File: src/rtl/uart_mmio_fifo.sv
`default_nettype none
// ============================================================================
// Module      : uart_mmio_fifo
// Description : Memory-mapped UART controller for the MEM stage. Decodes
//               loads/stores at 0x8xxx_xxxx, buffers TX and RX bytes in two
//               DEPTH-entry FIFOs with sticky overflow flags and occupancy
//               counters, and passes non-UART ALU results through.
// Revision    : 1.0 - initial release
// ============================================================================
module uart_mmio_fifo #(
  parameter int DEPTH = 8
) (
  input  logic        clk,
  input  logic        rst,
  input  logic [31:0] ALUOutM,
  input  logic        ValidM,
  input  logic        isLoadM,
  input  logic        isStoreM,
  input  logic [31:0] StoreDataM,
  output logic [31:0] UARTCtrOutM,
  output logic [7:0]  DataIn,
  output logic        DataInValid,
  input  logic        DataInReady,
  input  logic [7:0]  UARTDOut,
  input  logic        DataOutValid,
  output logic        DataOutReady
);

  // Occupancy counters need one extra bit so that "full" (count == DEPTH)
  // is representable; pointers wrap naturally at DEPTH.
  localparam int CNT_W = $clog2(DEPTH) + 1;
  localparam int PTR_W = CNT_W - 1;

  localparam logic [4:0] c_OFF_TXCTL  = 5'h00;
  localparam logic [4:0] c_OFF_RXCTL  = 5'h04;
  localparam logic [4:0] c_OFF_TXDATA = 5'h08;
  localparam logic [4:0] c_OFF_RXDATA = 5'h0C;
  localparam logic [4:0] c_OFF_STATUS = 5'h10;

  logic [7:0]       r_txMem [DEPTH];
  logic [7:0]       r_rxMem [DEPTH];
  logic [PTR_W-1:0] r_txWrPtr, r_txRdPtr, r_rxWrPtr, r_rxRdPtr;
  logic [CNT_W-1:0] r_txCnt, r_rxCnt;
  logic             r_txOvf, r_rxOvf;

  logic       w_isUart;
  logic [4:0] w_offset;
  logic       w_txFull, w_txEmpty, w_rxFull, w_rxEmpty;
  logic       w_txStore, w_txPush, w_txDrop, w_txPop;
  logic       w_rxPop, w_rxPush, w_rxDrop, w_statWr;
  logic [7:0] w_txCnt8, w_rxCnt8;
  logic [31:0] w_rdData;
  logic       w_unusedBits;

  assign w_isUart  = (ALUOutM[31:28] == 4'h8);
  assign w_offset  = ALUOutM[4:0];

  assign w_txFull  = (r_txCnt == CNT_W'(DEPTH));
  assign w_txEmpty = (r_txCnt == '0);
  assign w_rxFull  = (r_rxCnt == CNT_W'(DEPTH));
  assign w_rxEmpty = (r_rxCnt == '0);

  // Every CPU-side effect is qualified by a valid UART access in MEM.
  assign w_txStore = ValidM && w_isUart && isStoreM && (w_offset == c_OFF_TXDATA);
  assign w_txPush  = w_txStore && !w_txFull;
  assign w_txDrop  = w_txStore && w_txFull;
  assign w_txPop   = !w_txEmpty && DataInReady;

  // A pop in the same cycle frees a slot, so a full RX FIFO can still accept.
  assign w_rxPop   = ValidM && w_isUart && isLoadM && (w_offset == c_OFF_RXDATA) && !w_rxEmpty;
  assign w_rxPush  = DataOutValid && (!w_rxFull || w_rxPop);
  assign w_rxDrop  = DataOutValid && w_rxFull && !w_rxPop;
  assign w_statWr  = ValidM && w_isUart && isStoreM && (w_offset == c_OFF_STATUS);

  assign w_txCnt8  = 8'(r_txCnt);
  assign w_rxCnt8  = 8'(r_rxCnt);

  assign DataIn       = r_txMem[r_txRdPtr];
  assign DataInValid  = !w_txEmpty;
  assign DataOutReady = 1'b1;

  // Address bits outside the decode and upper store-data bits are ignored.
  assign w_unusedBits = ^{ALUOutM[27:5], StoreDataM[31:8]};

  // Register read decode; unlisted offsets (including write-only TXDATA) read 0.
  always_comb begin
    w_rdData = 32'h0;
    case (w_offset)
      c_OFF_TXCTL:  w_rdData = {31'b0, !w_txFull};
      c_OFF_RXCTL:  w_rdData = {31'b0, !w_rxEmpty};
      c_OFF_RXDATA: w_rdData = w_rxEmpty ? 32'h0 : {24'b0, r_rxMem[r_rxRdPtr]};
      c_OFF_STATUS: w_rdData = {8'b0, w_txCnt8, w_rxCnt8, 6'b0, r_txOvf, r_rxOvf};
      default:      w_rdData = 32'h0;
    endcase
  end

  // Load-data mux: UART loads get the decoded register, everything else passes through.
  always_comb begin
    UARTCtrOutM = ALUOutM;
    if (w_isUart && isLoadM) begin
      UARTCtrOutM = w_rdData;
    end
  end

  // FIFO storage; contents need no reset since pointers/counts define validity.
  always_ff @(posedge clk) begin
    if (w_txPush) begin
      r_txMem[r_txWrPtr] <= StoreDataM[7:0];
    end
    if (w_rxPush) begin
      r_rxMem[r_rxWrPtr] <= UARTDOut;
    end
  end

  // TX pointers, occupancy and sticky overflow (a new overflow beats a W1C clear).
  always_ff @(posedge clk or posedge rst) begin
    if (rst) begin
      r_txWrPtr <= '0;
      r_txRdPtr <= '0;
      r_txCnt   <= '0;
      r_txOvf   <= 1'b0;
    end else begin
      if (w_txPush) r_txWrPtr <= r_txWrPtr + 1'b1;
      if (w_txPop)  r_txRdPtr <= r_txRdPtr + 1'b1;
      case ({w_txPush, w_txPop})
        2'b10:   r_txCnt <= r_txCnt + 1'b1;
        2'b01:   r_txCnt <= r_txCnt - 1'b1;
        default: r_txCnt <= r_txCnt;
      endcase
      r_txOvf <= w_txDrop || (r_txOvf && !(w_statWr && StoreDataM[1]));
    end
  end

  // RX pointers, occupancy and sticky overflow (a new overflow beats a W1C clear).
  always_ff @(posedge clk or posedge rst) begin
    if (rst) begin
      r_rxWrPtr <= '0;
      r_rxRdPtr <= '0;
      r_rxCnt   <= '0;
      r_rxOvf   <= 1'b0;
    end else begin
      if (w_rxPush) r_rxWrPtr <= r_rxWrPtr + 1'b1;
      if (w_rxPop)  r_rxRdPtr <= r_rxRdPtr + 1'b1;
      case ({w_rxPush, w_rxPop})
        2'b10:   r_rxCnt <= r_rxCnt + 1'b1;
        2'b01:   r_rxCnt <= r_rxCnt - 1'b1;
        default: r_rxCnt <= r_rxCnt;
      endcase
      r_rxOvf <= w_rxDrop || (r_rxOvf && !(w_statWr && StoreDataM[0]));
    end
  end

endmodule
`default_nettype wire

File: config.mk
export PLATFORM = ihp-sg13g2
export DESIGN_NAME = uart_mmio_fifo
export DESIGN_NICKNAME = d
export VERILOG_FILES = /design/src/rtl/uart_mmio_fifo.sv
export SDC_FILE = /design/constraint.sdc
export NUM_CORES = 1
export LEC_CHECK = 0
export BUFFER_PORTS_ARGS = -buffer_cell sg13g2_buf_1
export CAP_MARGIN = 10
export CORE_MARGIN = 25
export CORE_UTILIZATION = 55
export DETAILED_ROUTE_END_ITERATION = 6
export GPL_ROUTABILITY_DRIVEN = 0
export HOLD_SLACK_MARGIN = 0.08
export MAX_ROUTING_LAYER = Metal4
export PLACE_DENSITY = 0.79
export SYNTH_ARGS = -nofsm -noshare
export SYNTH_HDL_FRONTEND = slang
export SYNTH_SLANG_ARGS = --single-unit
File: constraint.sdc
create_clock -name clk -period 2.45 [get_ports clk]
set_clock_uncertainty 0.05 [all_clocks]
set_input_delay 0.245 -clock clk [delete_from_list [all_inputs] [get_ports clk]]
set_output_delay 0.245 -clock clk [all_outputs]
set_load 0.01 [all_outputs]
File: ihp-sg13g2_excerpts/config.mk
# From ihp-sg13g2/config.mk (excerpt)
# A value set with ?= is a default, which the design's own settings replace.
export DONT_USE_CELLS += \
sg13g2_lgcp_1 \
sg13g2_sighold \
sg13g2_slgcp_1 \
sg13g2_dfrbp_2
export CORE_MARGIN ?= 17.5
export PLACE_DENSITY ?= 0.65
export MIN_ROUTING_LAYER    ?= Metal2
export MAX_ROUTING_LAYER    ?= Metal5
File: ihp-sg13g2_excerpts/tech.lef
# From ihp-sg13g2/lef/sg13g2_tech.lef (excerpt)
LAYER Metal2
  TYPE ROUTING ;
  DIRECTION VERTICAL ;
  PITCH 0.48 ;
  WIDTH 0.20 ;
END Metal2
LAYER Metal3
  TYPE ROUTING ;
  DIRECTION HORIZONTAL ;
  PITCH 0.42 ;
  WIDTH 0.20 ;
END Metal3
LAYER Metal4
  TYPE ROUTING ;
  DIRECTION VERTICAL ;
  PITCH 0.48 ;
  WIDTH 0.20 ;
END Metal4
LAYER Metal5
  TYPE ROUTING ;
  DIRECTION HORIZONTAL ;
  PITCH 0.42 ;
  WIDTH 0.20 ;
END Metal5
# From ihp-sg13g2/lef/sg13g2_stdcell.lef (excerpt)
SITE CoreSite
  CLASS CORE ;
  SIZE 0.48 BY 3.78 ;
END CoreSite
File: ihp-sg13g2_excerpts/setRC.tcl
# From ihp-sg13g2/setRC.tcl (excerpt)
# kohm/um and pF/um, for estimates until the routed wires are extracted.
set_layer_rc -layer Metal2 -resistance 2.53519E-03 -capacitance 1.69121E-04
set_layer_rc -layer Metal3 -resistance 1.54329E-03 -capacitance 1.82832E-04
set_layer_rc -layer Metal4 -resistance 6.31424E-04 -capacitance 1.66454E-04
set_layer_rc -layer Metal5 -resistance 6.84051E-04 -capacitance 8.57431E-05
set_wire_rc -signal -resistance 2.07259E-03 -capacitance 1.73072E-04
set_wire_rc -clock -resistance 2.48603E-03 -capacitance 1.44812E-04
File: ihp-sg13g2_excerpts/cells.lib
/* Excerpt of the cell library that the flow read, with its values unchanged. Cells: for some kinds
   of gate, the type with the most instances after synthesis of run 1. It also covers part of the
   worst setup path after layout of run 1. Some of that path's arcs have their delay table, in full.
   Of an arc's conditions, only those that set its delay on the path are kept. Everything else is
   left out. */
/* ihp-sg13g2/lib/sg13g2_stdcell_typ_1p20V_25C.lib */
library (sg13g2_stdcell_typ_1p20V_25C) {
  delay_model : table_lookup;
  capacitive_load_unit (1,pf);
  leakage_power_unit : "1pW";
  time_unit : "1ns";
  voltage_unit : "1V";
  nom_temperature : 25;
  nom_voltage : 1.2;
  operating_conditions (sg13g2_stdcell_typ_1p20V_25C) {
    process : 1;
    temperature : 25;
    voltage : 1.2;
  }
  lu_table_template (TIMING_DELAY_7x7ds1) {
    variable_1 : input_net_transition;
    variable_2 : total_output_net_capacitance;
  }
  cell (sg13g2_buf_1) {
    area : 7.2576;
    cell_leakage_power : 110.317;
    pin (X) {
      direction : "output";
      function : "A";
      max_capacitance : 0.3;
    }
    pin (A) {
      direction : "input";
      capacitance : 0.00226339;
    }
  }
  cell (sg13g2_dfrbpq_1) {
    area : 48.9888;
    cell_leakage_power : 510.516;
    pin (Q) {
      direction : "output";
      function : "IQ";
      max_capacitance : 0.3;
    }
    pin (CLK) {
      direction : "input";
      capacitance : 0.00276968;
    }
    pin (D) {
      direction : "input";
      capacitance : 0.00141962;
    }
    pin (RESET_B) {
      direction : "input";
      capacitance : 0.00508666;
    }
    ff (IQ,IQN) {
      clear : "RESET_B'";
      clocked_on : "CLK";
      next_state : "D";
    }
  }
  cell (sg13g2_mux2_1) {
    area : 18.144;
    cell_leakage_power : 246.339;
    pin (X) {
      direction : "output";
      function : "(!S*A0)+(S*A1)";
      max_capacitance : 0.3;
    }
    pin (A0) {
      direction : "input";
      capacitance : 0.00278055;
    }
    pin (A1) {
      direction : "input";
      capacitance : 0.00288461;
    }
    pin (S) {
      direction : "input";
      capacitance : 0.00505031;
    }
  }
  cell (sg13g2_mux4_1) {
    area : 38.1024;
    pin (X) {
      direction : "output";
      function : "(A0*(!S0*!S1))+(A1*(S0*!S1))+(A2*(!S0*S1))+(A3*(S0*S1))";
      max_capacitance : 0.3;
      timing () {
        related_pin : "S0";
        timing_sense : negative_unate;
        timing_type : combinational;
        when : "(A2 * !A3 * S1)";
        cell_fall (TIMING_DELAY_7x7ds1) {
          index_1 ("0.0186, 0.0966, 0.174, 0.3294, 0.6408, 1.263, 2.5074");
          index_2 ("0.001, 0.0234, 0.039, 0.0648, 0.108, 0.18, 0.3");
          values ( \
            "0.194835, 0.275779, 0.316005, 0.376246, 0.473544, 0.633285, 0.898353", \
            "0.234428, 0.315231, 0.355565, 0.416041, 0.513167, 0.672991, 0.938279", \
            "0.259685, 0.3404, 0.380296, 0.440952, 0.538142, 0.697789, 0.963171", \
            "0.296848, 0.377372, 0.417106, 0.477745, 0.574825, 0.734406, 0.999884", \
            "0.352369, 0.433161, 0.472763, 0.533236, 0.630368, 0.789764, 1.05485", \
            "0.432988, 0.514317, 0.554269, 0.61458, 0.711835, 0.871289, 1.13639", \
            "0.545097, 0.628162, 0.66899, 0.729649, 0.827378, 0.987331, 1.25271" \
          );
        }
      }
    }
    pin (A0) {
      direction : "input";
      capacitance : 0.0027824;
    }
    pin (A1) {
      direction : "input";
      capacitance : 0.00275974;
    }
    pin (A2) {
      direction : "input";
      capacitance : 0.00278105;
    }
    pin (A3) {
      direction : "input";
      capacitance : 0.00284281;
    }
    pin (S0) {
      direction : "input";
      capacitance : 0.00824878;
    }
    pin (S1) {
      direction : "input";
      capacitance : 0.00501805;
    }
  }
  cell (sg13g2_nand2_1) {
    area : 7.2576;
    cell_leakage_power : 81.2456;
    pin (Y) {
      direction : "output";
      function : "!(A*B)";
      max_capacitance : 0.3;
    }
    pin (A) {
      direction : "input";
      capacitance : 0.00288593;
    }
    pin (B) {
      direction : "input";
      capacitance : 0.00297812;
    }
  }
  cell (sg13g2_nor2b_1) {
    area : 9.072;
    pin (Y) {
      direction : "output";
      function : "!(A+!B_N)";
      max_capacitance : 0.3;
      timing () {
        related_pin : "B_N";
        timing_sense : positive_unate;
        timing_type : combinational;
        cell_fall (TIMING_DELAY_7x7ds1) {
          index_1 ("0.0186, 0.0966, 0.174, 0.3294, 0.6408, 1.263, 2.5074");
          index_2 ("0.001, 0.0234, 0.039, 0.0648, 0.108, 0.18, 0.3");
          values ( \
            "0.0589287, 0.112919, 0.147915, 0.205441, 0.3015, 0.46138, 0.72774", \
            "0.0923238, 0.147495, 0.182569, 0.240117, 0.336242, 0.49602, 0.762228", \
            "0.113054, 0.169206, 0.204346, 0.261917, 0.358008, 0.517771, 0.78403", \
            "0.141796, 0.200574, 0.23575, 0.293502, 0.38953, 0.549345, 0.81555", \
            "0.180153, 0.243676, 0.279303, 0.336598, 0.432651, 0.592597, 0.858562", \
            "0.227179, 0.300972, 0.337455, 0.394904, 0.490573, 0.650177, 0.915576", \
            "0.280666, 0.371576, 0.412031, 0.471462, 0.567971, 0.728887, 0.994759" \
          );
        }
      }
    }
    pin (A) {
      direction : "input";
      capacitance : 0.00292348;
    }
    pin (B_N) {
      direction : "input";
      capacitance : 0.00226593;
    }
  }
  cell (sg13g2_o21ai_1) {
    area : 9.072;
    cell_leakage_power : 126.64;
    pin (Y) {
      direction : "output";
      function : "!((A1+A2)*B1)";
      max_capacitance : 0.3;
    }
    pin (A1) {
      direction : "input";
      capacitance : 0.00337155;
    }
    pin (A2) {
      direction : "input";
      capacitance : 0.0033406;
    }
    pin (B1) {
      direction : "input";
      capacitance : 0.00320963;
    }
  }
}
# == Use of the excerpt's cells after synthesis of run 1 ==
# synth_cells_by_type
lib_cell,n,total_area_um2
dfrbpq_1,150,7348.3
mux2_1,139,2522.0
buf_1,44,319.3
mux4_1,32,1219.3
nand2_1,30,217.7
o21ai_1,19,172.4
nor2b_1,12,108.9
other types (26),155,1652.8
all cells,581,13560.7

# == Worst setup path after layout of run 1, arc by arc ==
# Loads are pin plus wire capacitance. Wire resistance can move a delay away from a plain table lookup.
# layout_launch
path_kind,reg2out
launch_clock_arrival_ns,0.3603
# layout_arcs
lib_cell,arc,edges,input_wire_delay_ns,input_slew_ns,load_pF,cell_delay_ns,out_arrival_ns
dfrbpq_1,CLK->Q,rise->rise,0.0000,0.0255,0.0949,0.4197,0.7800
buf_1,A->X,rise->rise,0.0022,0.3866,0.0541,0.2958,1.0780
mux4_1,S0->X,rise->fall,0.0008,0.2258,0.0055,0.2884,1.3671
nor2b_1,B_N->Y,fall->fall,0.0001,0.0478,0.0037,0.0779,1.4451
a21oi_1,B1->Y,fall->rise,0.0000,0.0421,0.0131,0.1260,1.5710
o21ai_1,A2->Y,rise->fall,0.0003,0.1324,0.0031,0.0791,1.6504
buf_1,A->X,fall->fall,0.0000,0.0614,0.0198,0.1172,1.7677
# layout_capture
t_arrival_ns,1.7682
required_ns,2.1550
path_slack_ns,0.3868

==> impl_metrics.py, run 1 <==
metrics = {
    "run_status": {
        "outcome": "finished, violations left",
        "violations": "fanout limit",
    },
    "sta": {
        "slew_headroom_pct": 82.7,
        "hold_viol": 0,
        "maxSlewViolCount": 0,
        "rsz0062_at_grt": "no",
        "tightest_slew_ns": 0.435,
        "period_needed_ns": 2.06,
        "setup_violations": 0,
        "drv_fanout": 1,
        "setup_tns_ns": 0,
        "hold_ws_ns": 0.121,
        "period_share_pct": 84.2,
        "fmax_mhz": 485,
        "fin_ws_ns": 0.387,
    },
    "hold_path": {
        "worstHoldPathType": "primary input to register",
        "holdPathEnd": "r_txMem[0][7]",
        "min-delay-start": "StoreDataM[7]",
        "holdPathStages": 2,
    },
    "die": {
        "initial_utilization_pct": 55.9,
        "fp.dieW_um": 207,
        "core-area_um2": 24300,
        "io_pins": 121,
        "rows": 41,
        "die_y_um": 207,
        "fp.dieArea_um2": 42900,
        "tap_cells": 0,
    },
    "worst_setup_path": {
        "rr_endpoint": "r_rxMem[7][6]",
        "cp.depth": 6,
        "cp.required_ns": 2.15,
        "path_buf_inv": 2,
        "cp_data_arrival_time_ns": 1.77,
        "critPathKind": "register to output pin",
        "cpMostUsedCell": "buf_1",
        "cpLargestDelayFamily": "flip-flops",
        "r2r_start": "r_rxCnt[2]",
        "slowest_delay_ns": 0.42,
        "rrSetupSlack_ns": 0.52,
        "startpoint_type": "register",
        "worstRegToRegCells": 7,
        "critPathMaxFanout": 8,
        "crit_chain": "buf_1 > mux4_1 > nor2b_1 > a21oi_1 > o21ai_1 > buf_1",
        "crit_slowest_cell": "dfrbpq_1",
        "critPathCaptureType": "output pin",
    },
    "grt": {
        "grt_pass1_vias": 5376,
        "grt_pass1_wl_um": 38500,
        "grt.total_usage_pct": 11.0,
        "grt_start_max_net_pins": 17,
        "gr-usage-metal4_pct": 0.176,
        "grt_overflow_total": 0,
        "antenna_found_initial": 0,
        "grt_busiest_layer": "Metal2",
        "use_metal2_pct": 22.1,
        "grt_util_metal3_pct": 10.8,
    },
    "cells_and_area": {
        "stdcell_count": 837,
        "nNetsFinal": 908,
        "diodes": 0,
        "fillers": 1035,
        "layout-drive-gt1-share_pct": 7.17,
        "synthToLayoutAreaGrowth_pct": 21.6,
    },
    "cts": {
        "clkSinkCount": 150,
        "cts_resized": 0,
        "cts_buffers": 49,
        "cts_tree": "done",
        "cts_buffer_depth": 3,
        "htree_levels": 5,
        "clock_latency_ns": 0.37,
        "ctsRootBufferMaster": "buf_8",
        "clkSlewWorstSetupHoldPaths_ns": 0.03,
    },
    "synthesis": {
        "synth_cell_types": 33,
        "synth_top_flop_cell": "dfrbpq_1",
        "syn_area_um2": 13600,
        "synth_seq_cells": 150,
        "synth_top_area_share_pct": 54.2,
        "synth_top_area_cell": "dfrbpq_1",
        "synthTopCellsByArea": "dfrbpq_1 (54%), mux2_1 (19%), mux4_1 (9.0%)",
        "synthCells": 581,
        "synth-seq-area-share_pct": 54.2,
        "yosysWarningCount": 1,
        "synth_area_per_cell_um2": 23.3,
    },
    "placement": {
        "port_buffers": 95,
        "place_inst": 776,
        "preCtsSetupSlack_ns": 0.436,
        "dp_hpwl_um": 18300,
    },
    "detailed_routing": {
        "drt_iter0_drc": 247,
        "ant_nets": 0,
        "viasPerCell": 5.99,
        "wire_per_inst_um": 29.7,
        "drt-total-wl_um": 24900,
        "firstDrtPassIters": 4,
        "drc": 0,
        "via_count": 5015,
    },
    "power_and_ir_drop": {
        "cellLeakagePower_nw": 612,
        "ir_worst_vdd_mv": 5.10,
        "power.density_nw_per_um2": 527,
    },
    "flow_run": {
        "cap_violations": 0,
    },
}
-- cell type report --
| type | count | area [um2] | area share (%) |
|---|---|---|---|
| multi-input cells | 348 | 5560 | 33.7 |
| clock buffers | 49 | 1500 | 9.12 |
| inverters | 17 | 92.5 | 0.561 |
| tie cells | 129 | 936 | 5.68 |
| repair buffers | 134 | 994 | 6.03 |
| flip-flops and latches | 150 | 7350 | 44.6 |
| clock inverters | 10 | 54.4 | 0.330 |
-- kinds of logic (layout without fill, tap and decap cells) --
family | count (synthesis) | in the layout | synth area share, %
other cells | 1 | 129 | 0.0535
mux | 171 | 171 | 27.6
xor+xnor | 18 | 18 | 1.93
simple gates | 121 | 121 | 8.74
compound gates | 38 | 38 | 2.77
buf+inv | 82 | 210 | 4.74
flops | 150 | 150 | 54.2
-- Yosys cell counts (2+ instances only) --
master / number
a21oi_1: 11
a221oi_1: 3
a22oi_1: 3
and2_1: 16
and4_1: 8
buf_1: 44
buf_2: 17
buf_4: 2
buf_8: 2
dfrbpq_1: 150
inv_1: 17
mux2_1: 139
mux4_1: 32
nand2_1: 30
nand2b_1: 4
nand3_1: 9
nand4_1: 9
nor2_1: 13
nor2b_1: 12
nor3_1: 3
nor4_1: 6
nor4_2: 6
o21ai_1: 19
xnor2_1: 17
-- worst reg2reg max path: stages, from the launching register on --
cell and delay, ns:
dfrbpq_1 0.23, nor4_1 0.11, nor4_2 0.33, a21o_2 0.24
buf_1 0.15, nor2b_1 0.31, buf_2 0.21, mux2_1 0.18
-- cell usage in the layout (no fill, tap or decap), drive strengths merged, types with 11 or more instances in the layout --
| cell type | instances |
|---|---|
| buf | 181 |
| dfrbpq | 150 |
| mux2 | 139 |
| tiehi | 129 |
| mux4 | 32 |
| nand2 | 30 |
| inv | 27 |
| o21ai | 19 |
| xnor2 | 17 |
| and2 | 16 |
| nor2 | 14 |
| nor2b | 13 |
| nor4 | 12 |
| a21oi | 11 |
-- state kept, by name, indices dropped and copies added, names as in the netlist --
signal,flops
r_rxRdPtr,3
r_txRdPtr,3
r_txWrPtr,3
r_rxMem,64
r_txMem,64
r_rxCnt,4
r_txCnt,4
r_rxWrPtr,3
r_txOvf,1
r_rxOvf,1
-- repair_timing --
item | CTS | global route
endpoints found under the setup margin | 0 | 0
endpoints found under the hold margin | 2 | 0
hold buffers | 2 | 0
setup buffers | 0 | 0
-- worst max-delay path by stage --
stage / from / end
global route: r_rxCnt[2] / UARTCtrOutM[2]
CTS: r_rxCnt[2] / UARTCtrOutM[2]
floorplan: ALUOutM[31] / r_txMem[3][0]
finish: r_rxRdPtr[0] / UARTCtrOutM[4]
global placement: ALUOutM[1] / r_rxMem[7][0]
detailed placement: ALUOutM[1] / r_rxMem[7][6]
-- stage by stage --
stage	total power, mW	cell area [um2]	util [%]
floorplan	5.61	14500	-
global placement	5.83	14900	61.4
detailed placement	5.91	14900	61.4
CTS	8.72	16500	68.0
global route	9.00	16500	68.0
finish	8.69	16500	68.0
-- report_power, final --
group          internal, mW  switching, mW  total [mW]
registers              4.19          0.273        4.46
logic                 0.915          0.517        1.43
clock network          1.95          0.844        2.79
total                  7.05           1.63        8.69
-- layer usage --
layer   part of all wire [%]  wire length, um
Metal5                     0                0
Metal3                    37             9230
Metal2                    60            14800
Metal4                   3.3              813
Note: power is estimated with default switching activity, not from simulation.
==> inputs of run 2 (changes only) <==
Clock period 2.45 ns to 1.9 ns, I/O delays scaled along.
==> impl_metrics.py, run 2 (synthesis gave the netlist of run 1 again) <==
metrics = {
    "sta": {
        "setup_violations": 0,
        "tightest_slew_ns": 0.380,
        "fmax_mhz": 583,
        "slew_headroom_pct": 84.8,
        "rsz0062_at_grt": "no",
        "hold_viol": 0,
        "setup_tns_ns": 0,
        "maxSlewViolCount": 0,
        "drv_fanout": 1,
        "period_needed_ns": 1.72,
        "period_share_pct": 90.3,
    },
    "hold_path": {
        "holdPathStages": 3,
        "worstHoldPathType": "primary input to register",
    },
    "detailed_routing": {
        "firstDrtPassIters": 4,
        "wirelength_metal2_um": 15300,
        "route.metal4.wl_um": 740,
        "metal3_length_um": 9080,
        "via_count": 5081,
        "highest_layer": "Metal4",
        "viasPerCell": 5.92,
        "drt_iter0_drc": 316,
        "drt-total-wl_um": 25100,
        "wire_per_inst_um": 29.2,
        "drc": 0,
        "ant_nets": 0,
    },
    "die": {
        "fp.dieW_um": 207,
        "fp.dieArea_um2": 42900,
        "tap_cells": 0,
        "rows": 41,
        "initial_utilization_pct": 55.9,
        "io_pins": 121,
        "core-area_um2": 24300,
        "die_y_um": 207,
    },
    "cells_and_area": {
        "utilization_pct": 69.4,
        "top_regs": "r_rxMem x64, r_txMem x64",
        "fillers": 1057,
        "diodes": 0,
        "nNetsFinal": 930,
        "layout-drive-gt1-share_pct": 8.38,
        "synthToLayoutAreaGrowth_pct": 24.1,
        "layout_commonest_cell": "dfrbpq_1",
        "final_cell_mix": "dfrbpq_1 (149), mux2_1 (139), tiehi (129), buf_1 (127), buf_8 (34)",
    },
    "placement": {
        "dp_hpwl_um": 18600,
        "port_buffers": 95,
    },
    "power_and_ir_drop": {
        "p_comb_share_pct": 16.7,
        "p_seq_share_pct": 51.4,
        "power.density_nw_per_um2": 666,
        "cellLeakagePower_nw": 591,
        "power_switching_share_pct": 18.8,
        "clkPwrFrac_pct": 31.9,
        "p_switching_mw": 2.10,
        "fin_total_pwr_mw": 11.2,
        "p_int_mw": 9.11,
        "ir_worst_vdd_mv": 8.00,
    },
    "run_status": {
        "outcome": "finished, violations left",
        "violations": "fanout limit",
    },
    "worst_setup_path": {
        "critPathMaxFanout": 7,
        "worstRegToRegCells": 7,
        "cp.required_ns": 1.66,
        "startpoint_type": "register",
        "critPathKind": "register to output pin",
        "critPathCaptureType": "output pin",
        "cp_data_arrival_time_ns": 1.48,
    },
    "grt": {
        "grt_pass1_vias": 5557,
        "grt_pass1_wl_um": 39500,
        "grt_overflow_total": 0,
        "antenna_found_initial": 0,
        "grt.total_usage_pct": 11.2,
        "grt_start_max_net_pins": 17,
    },
    "flow_run": {
        "cap_violations": 0,
    },
    "cts": {
        "cts_buffers": 49,
        "cts_tree": "done",
        "cts_buffer_depth": 3,
        "htree_levels": 5,
        "clkSinkCount": 150,
        "clkSlewWorstSetupHoldPaths_ns": 0.02,
        "clock_latency_ns": 0.36,
        "ctsRootBufferMaster": "buf_8",
    },
}
-- run 2: what timing repair did --
action / CTS / global route
gates resized for setup: 1 / 2
endpoints found under the setup margin: 1 / 3
hold buffers: 17 / 0
setup buffers: 0 / 2
endpoints found under the hold margin: 107 / 0
pin swaps: 0 / 1
-- run 2: power groups by stage --
stage / Clock, mW / Combinational, mW / Sequential [mW]
after CTS: 3.61 / 1.88 / 5.77
after floorplan: 0 / 1.63 / 5.60
after global routing: 3.76 / 2.02 / 5.83
after detailed placement: 0 / 1.84 / 5.80
after global placement: 0 / 1.78 / 5.74
final: 3.58 / 1.87 / 5.76
-- run 2: layout make-up --
type	instances	area, um2	area share [%]
clock buffers	49	1500	8.94
clock inverters	10	54.4	0.323
inverters	17	92.5	0.550
multi-input cells	348	5570	33.1
flip-flops and latches	150	7350	43.7
tie cells	129	936	5.56
repair buffers	156	1330	7.89
-- run 2: stage by stage --
step | hold slack, ns | cell area [um2] | std cells | worst slack (ns)
after floorplan | 0.218 | 14500 | 709 | 0.491
after global placement | 0.238 | 15000 | 781 | 0.212
after detailed placement | 0.247 | 15000 | 781 | 0.0880
after CTS | 0.0890 | 16800 | 857 | 0.0295
after global routing | 0.104 | 16800 | 859 | 0.0548
final | 0.102 | 16800 | 859 | 0.185
-- run 2: worst paths after layout --
kind,from,endpoint,slack [ns]
min in group asynchronous,rst,r_txRdPtr[0],0.15
worst max-delay path,r_rxRdPtr[0],UARTCtrOutM[0],0.18
worst min register to register,r_txOvf,r_txOvf,0.25
max in group asynchronous,rst,r_rxCnt[2],1.24
worst min-delay path,DataOutValid,r_rxWrPtr[2],0.10
worst max register to register,r_rxCnt[3],r_rxMem[2][6],0.19
-- run 2: critical path, cell delays in order (launching register included) --
cell,delay (ns)
dfrbpq_2,0.28
buf_1,0.21
mux4_1,0.27
mux2_1,0.12
nand2_1,0.05
a22oi_1,0.06
buf_1,0.12
-- run 2: per-layer routing --
layer | GRT usage [%] | vias to the layer above
Metal1 | - | 2652
Metal3 | 10.5 | 112
Metal5 | - | -
Metal2 | 23.0 | 2317
Metal4 | 0.156 | 0
==> inputs of run 3 (changes only) <==
Settings changed: ABC_AREA set to 1.
==> impl_metrics.py, run 3 <==
metrics = {
    "worst_setup_path": {
        "critPathCaptureType": "output pin",
        "worstRegToRegCells": 16,
        "worstSetupStartpoint": "r_txRdPtr[0]",
        "critPathKind": "register to output pin",
        "startpoint_type": "register",
        "r2r_start": "r_rxCnt[0]",
        "critPathMaxFanout": 8,
        "rr_endpoint": "r_rxMem[5][3]",
        "endpoint": "DataIn[4]",
        "cp.required_ns": 1.66,
        "cp_data_arrival_time_ns": 1.53,
        "rrSetupSlack_ns": 0.16,
    },
    "power_and_ir_drop": {
        "p_seq_share_pct": 51.3,
        "cellLeakagePower_nw": 550,
        "p_int_mw": 8.54,
        "power.density_nw_per_um2": 645,
        "p_comb_share_pct": 15.9,
        "ir_worst_vdd_mv": 6.86,
        "clkPwrFrac_pct": 32.8,
        "p_switching_mw": 2.47,
        "power_switching_share_pct": 22.4,
    },
    "die": {
        "fp.dieArea_um2": 42700,
        "rows": 41,
        "fp.dieW_um": 207,
        "tap_cells": 0,
        "die_y_um": 207,
        "io_pins": 121,
        "core-area_um2": 24200,
        "initial_utilization_pct": 55.9,
    },
    "cells_and_area": {
        "final_cell_mix": "nand2_1 (166), buf_1 (163), dfrbpq_1 (149), o21ai_1 (145), tiehi (129)",
        "layout_commonest_cell": "nand2_1",
        "multi_input_area_um2": 5350,
        "stdcell_count": 1183,
        "synthToLayoutAreaGrowth_pct": 26.3,
        "fin_area_um2": 17100,
        "top_regs": "r_rxMem x64, r_txMem x64",
        "diodes": 0,
        "layout-drive-gt1-share_pct": 8.37,
        "fillers": 1135,
        "seq_area_um2": 7350,
        "nNetsFinal": 1254,
    },
    "grt": {
        "grt_start_max_net_pins": 17,
        "grt_overflow_total": 0,
        "grt.total_usage_pct": 12.1,
        "grt_pass1_vias": 6639,
        "antenna_found_initial": 0,
        "grt_pass1_wl_um": 43200,
    },
    "synthesis": {
        "yosysMostFrequentCell": "nand2_1",
        "muxShareOfSynthArea_pct": 0.537,
        "synth_top_area_share_pct": 54.4,
        "synth_top_flop_cell": "dfrbpq_1",
        "synth_area_per_cell_um2": 15.6,
        "synth_xor_area_share_pct": 1.61,
        "ys_top_cells_by_count": "nand2_1 (166), dfrbpq_1 (150), o21ai_1 (145), inv_1 (64), nand3_1 (63)",
        "synth_top_area_cell": "dfrbpq_1",
        "synth_seq_cells": 150,
        "synth_cell_types": 32,
        "synthCells": 866,
        "synth-seq-area-share_pct": 54.4,
        "syn_area_um2": 13500,
        "synthSimpleGateAreaFrac_pct": 21.8,
        "synth_comb_area_leader": "simple AND/OR/NAND/NOR gates",
        "synthTopCellsByArea": "dfrbpq_1 (54%), o21ai_1 (9.7%), nand2_1 (8.9%)",
        "synth-compound-area-share_pct": 15.5,
        "yosysWarningCount": 1,
    },
    "sta": {
        "period_needed_ns": 1.77,
        "tightest_slew_ns": 0.298,
        "slew_headroom_pct": 88.1,
        "maxSlewViolCount": 0,
        "hold_viol": 0,
        "setup_tns_ns": 0,
        "rsz0062_at_grt": "no",
        "drv_fanout": 1,
        "setup_violations": 0,
        "fmax_mhz": 564,
        "period_share_pct": 93.3,
        "hold_ws_ns": 0.0950,
    },
    "detailed_routing": {
        "drt-total-wl_um": 28200,
        "metal3_length_um": 13400,
        "viasPerCell": 5.60,
        "via_count": 6625,
        "wire_per_inst_um": 23.8,
        "drt_iter0_drc": 285,
        "ant_nets": 0,
        "route.metal4.wl_um": 675,
        "wirelength_metal2_um": 14100,
        "firstDrtPassIters": 5,
        "drc": 0,
    },
    "cts": {
        "clkSinkCount": 150,
        "htree_levels": 5,
        "clkSlewWorstSetupHoldPaths_ns": 0.02,
        "ctsRootBufferMaster": "buf_8",
        "cts_buffer_depth": 3,
        "cts_tree": "done",
        "cts_buffers": 49,
        "clock_latency_ns": 0.37,
    },
    "placement": {
        "place_inst": 1108,
        "dp_hpwl_um": 20900,
        "dpl_cell_area_um2": 15300,
        "port_buffers": 95,
    },
    "run_status": {
        "outcome": "finished, violations left",
        "violations": "fanout limit",
    },
    "hold_path": {
        "worstHoldPathType": "primary input to register",
    },
    "flow_run": {
        "cap_violations": 0,
    },
}
## run 3: per-layer routing
layer / up-vias / part of all wire, % / GRT usage (%)
Metal1: 3489 / - / -
Metal2: 3009 / 50 / 20.7
Metal4: 0 / 2.4 / 0.0728
Metal3: 127 / 48 / 14.9
Metal5: - / 0 / -
## run 3: per-stage QoR
stage | util, % | setup slack [ns] | total power [mW]
finish | 70.6 | 0.126 | 11.0
global route | 70.6 | 0.00313 | 11.4
CTS | 70.2 | 0.0355 | 11.0
detailed placement | 63.1 | 0.0559 | 7.35
global placement | 63.1 | 0.132 | 7.26
floorplan | - | 0.435 | 6.80
## run 3: timing repair
| action | 4_1_cts | 5_1_grt |
|---|---|---|
| setup buffers | 0 | 6 |
| hold buffers | 10 | 0 |
| endpoints found under the setup margin | 3 | 21 |
| gates resized for setup | 3 | 7 |
| endpoints found under the hold margin | 22 | 0 |
| pin swaps | 0 | 1 |
## run 3: worst min path at each step
stage | start | to | slack, ns | depth (start not counted)
2_1_floorplan | r_rxMem[0][0] | r_rxMem[0][0] | 0.22 | 2
3_3_place_gp | r_rxMem[4][1] | r_rxMem[4][1] | 0.22 | 2
3_5_place_dp | r_txMem[5][0] | r_txMem[5][0] | 0.23 | 2
4_1_cts | UARTDOut[3] | r_rxMem[4][3] | 0.08 | 3
5_1_grt | UARTDOut[0] | r_rxMem[1][0] | 0.09 | 3
6_report | UARTDOut[7] | r_rxMem[5][7] | 0.09 | 3
## run 3: logic make-up after synthesis
logic type	count (synthesis)
AO/OA/AOI/OAI	217
XOR/XNOR	15
buffers and inverters	124
flip-flops	150
multiplexers	4
other	1
AND/OR/NAND/NOR	355
## run 3: critical path, stage by stage, from the launching register on
cell,delay (ns)
dfrbpq_1,0.29
inv_2,0.14
buf_1,0.18
o21ai_1,0.17
a221oi_1,0.12
a21oi_1,0.13
buf_1,0.13
## run 3: area by class of cell
type                       count  share of cell area (%)
clock buffer                  49                    8.82
clock inverter                10                   0.319
inverter                      69                    2.34
multi-input combinational    591                    31.3
sequential                   150                    43.1
tie                          129                    5.49
timing repair buffer         185                    8.62
## run 3: power by group through the flow
stage               clock (mW)  sequential (mW)  combinational, mW
finish                    3.61             5.65               1.75
global route              3.78             5.71               1.95
CTS                       3.63             5.64               1.72
detailed placement           0             5.67               1.68
global placement             0             5.65               1.61
floorplan                    0             5.53               1.27
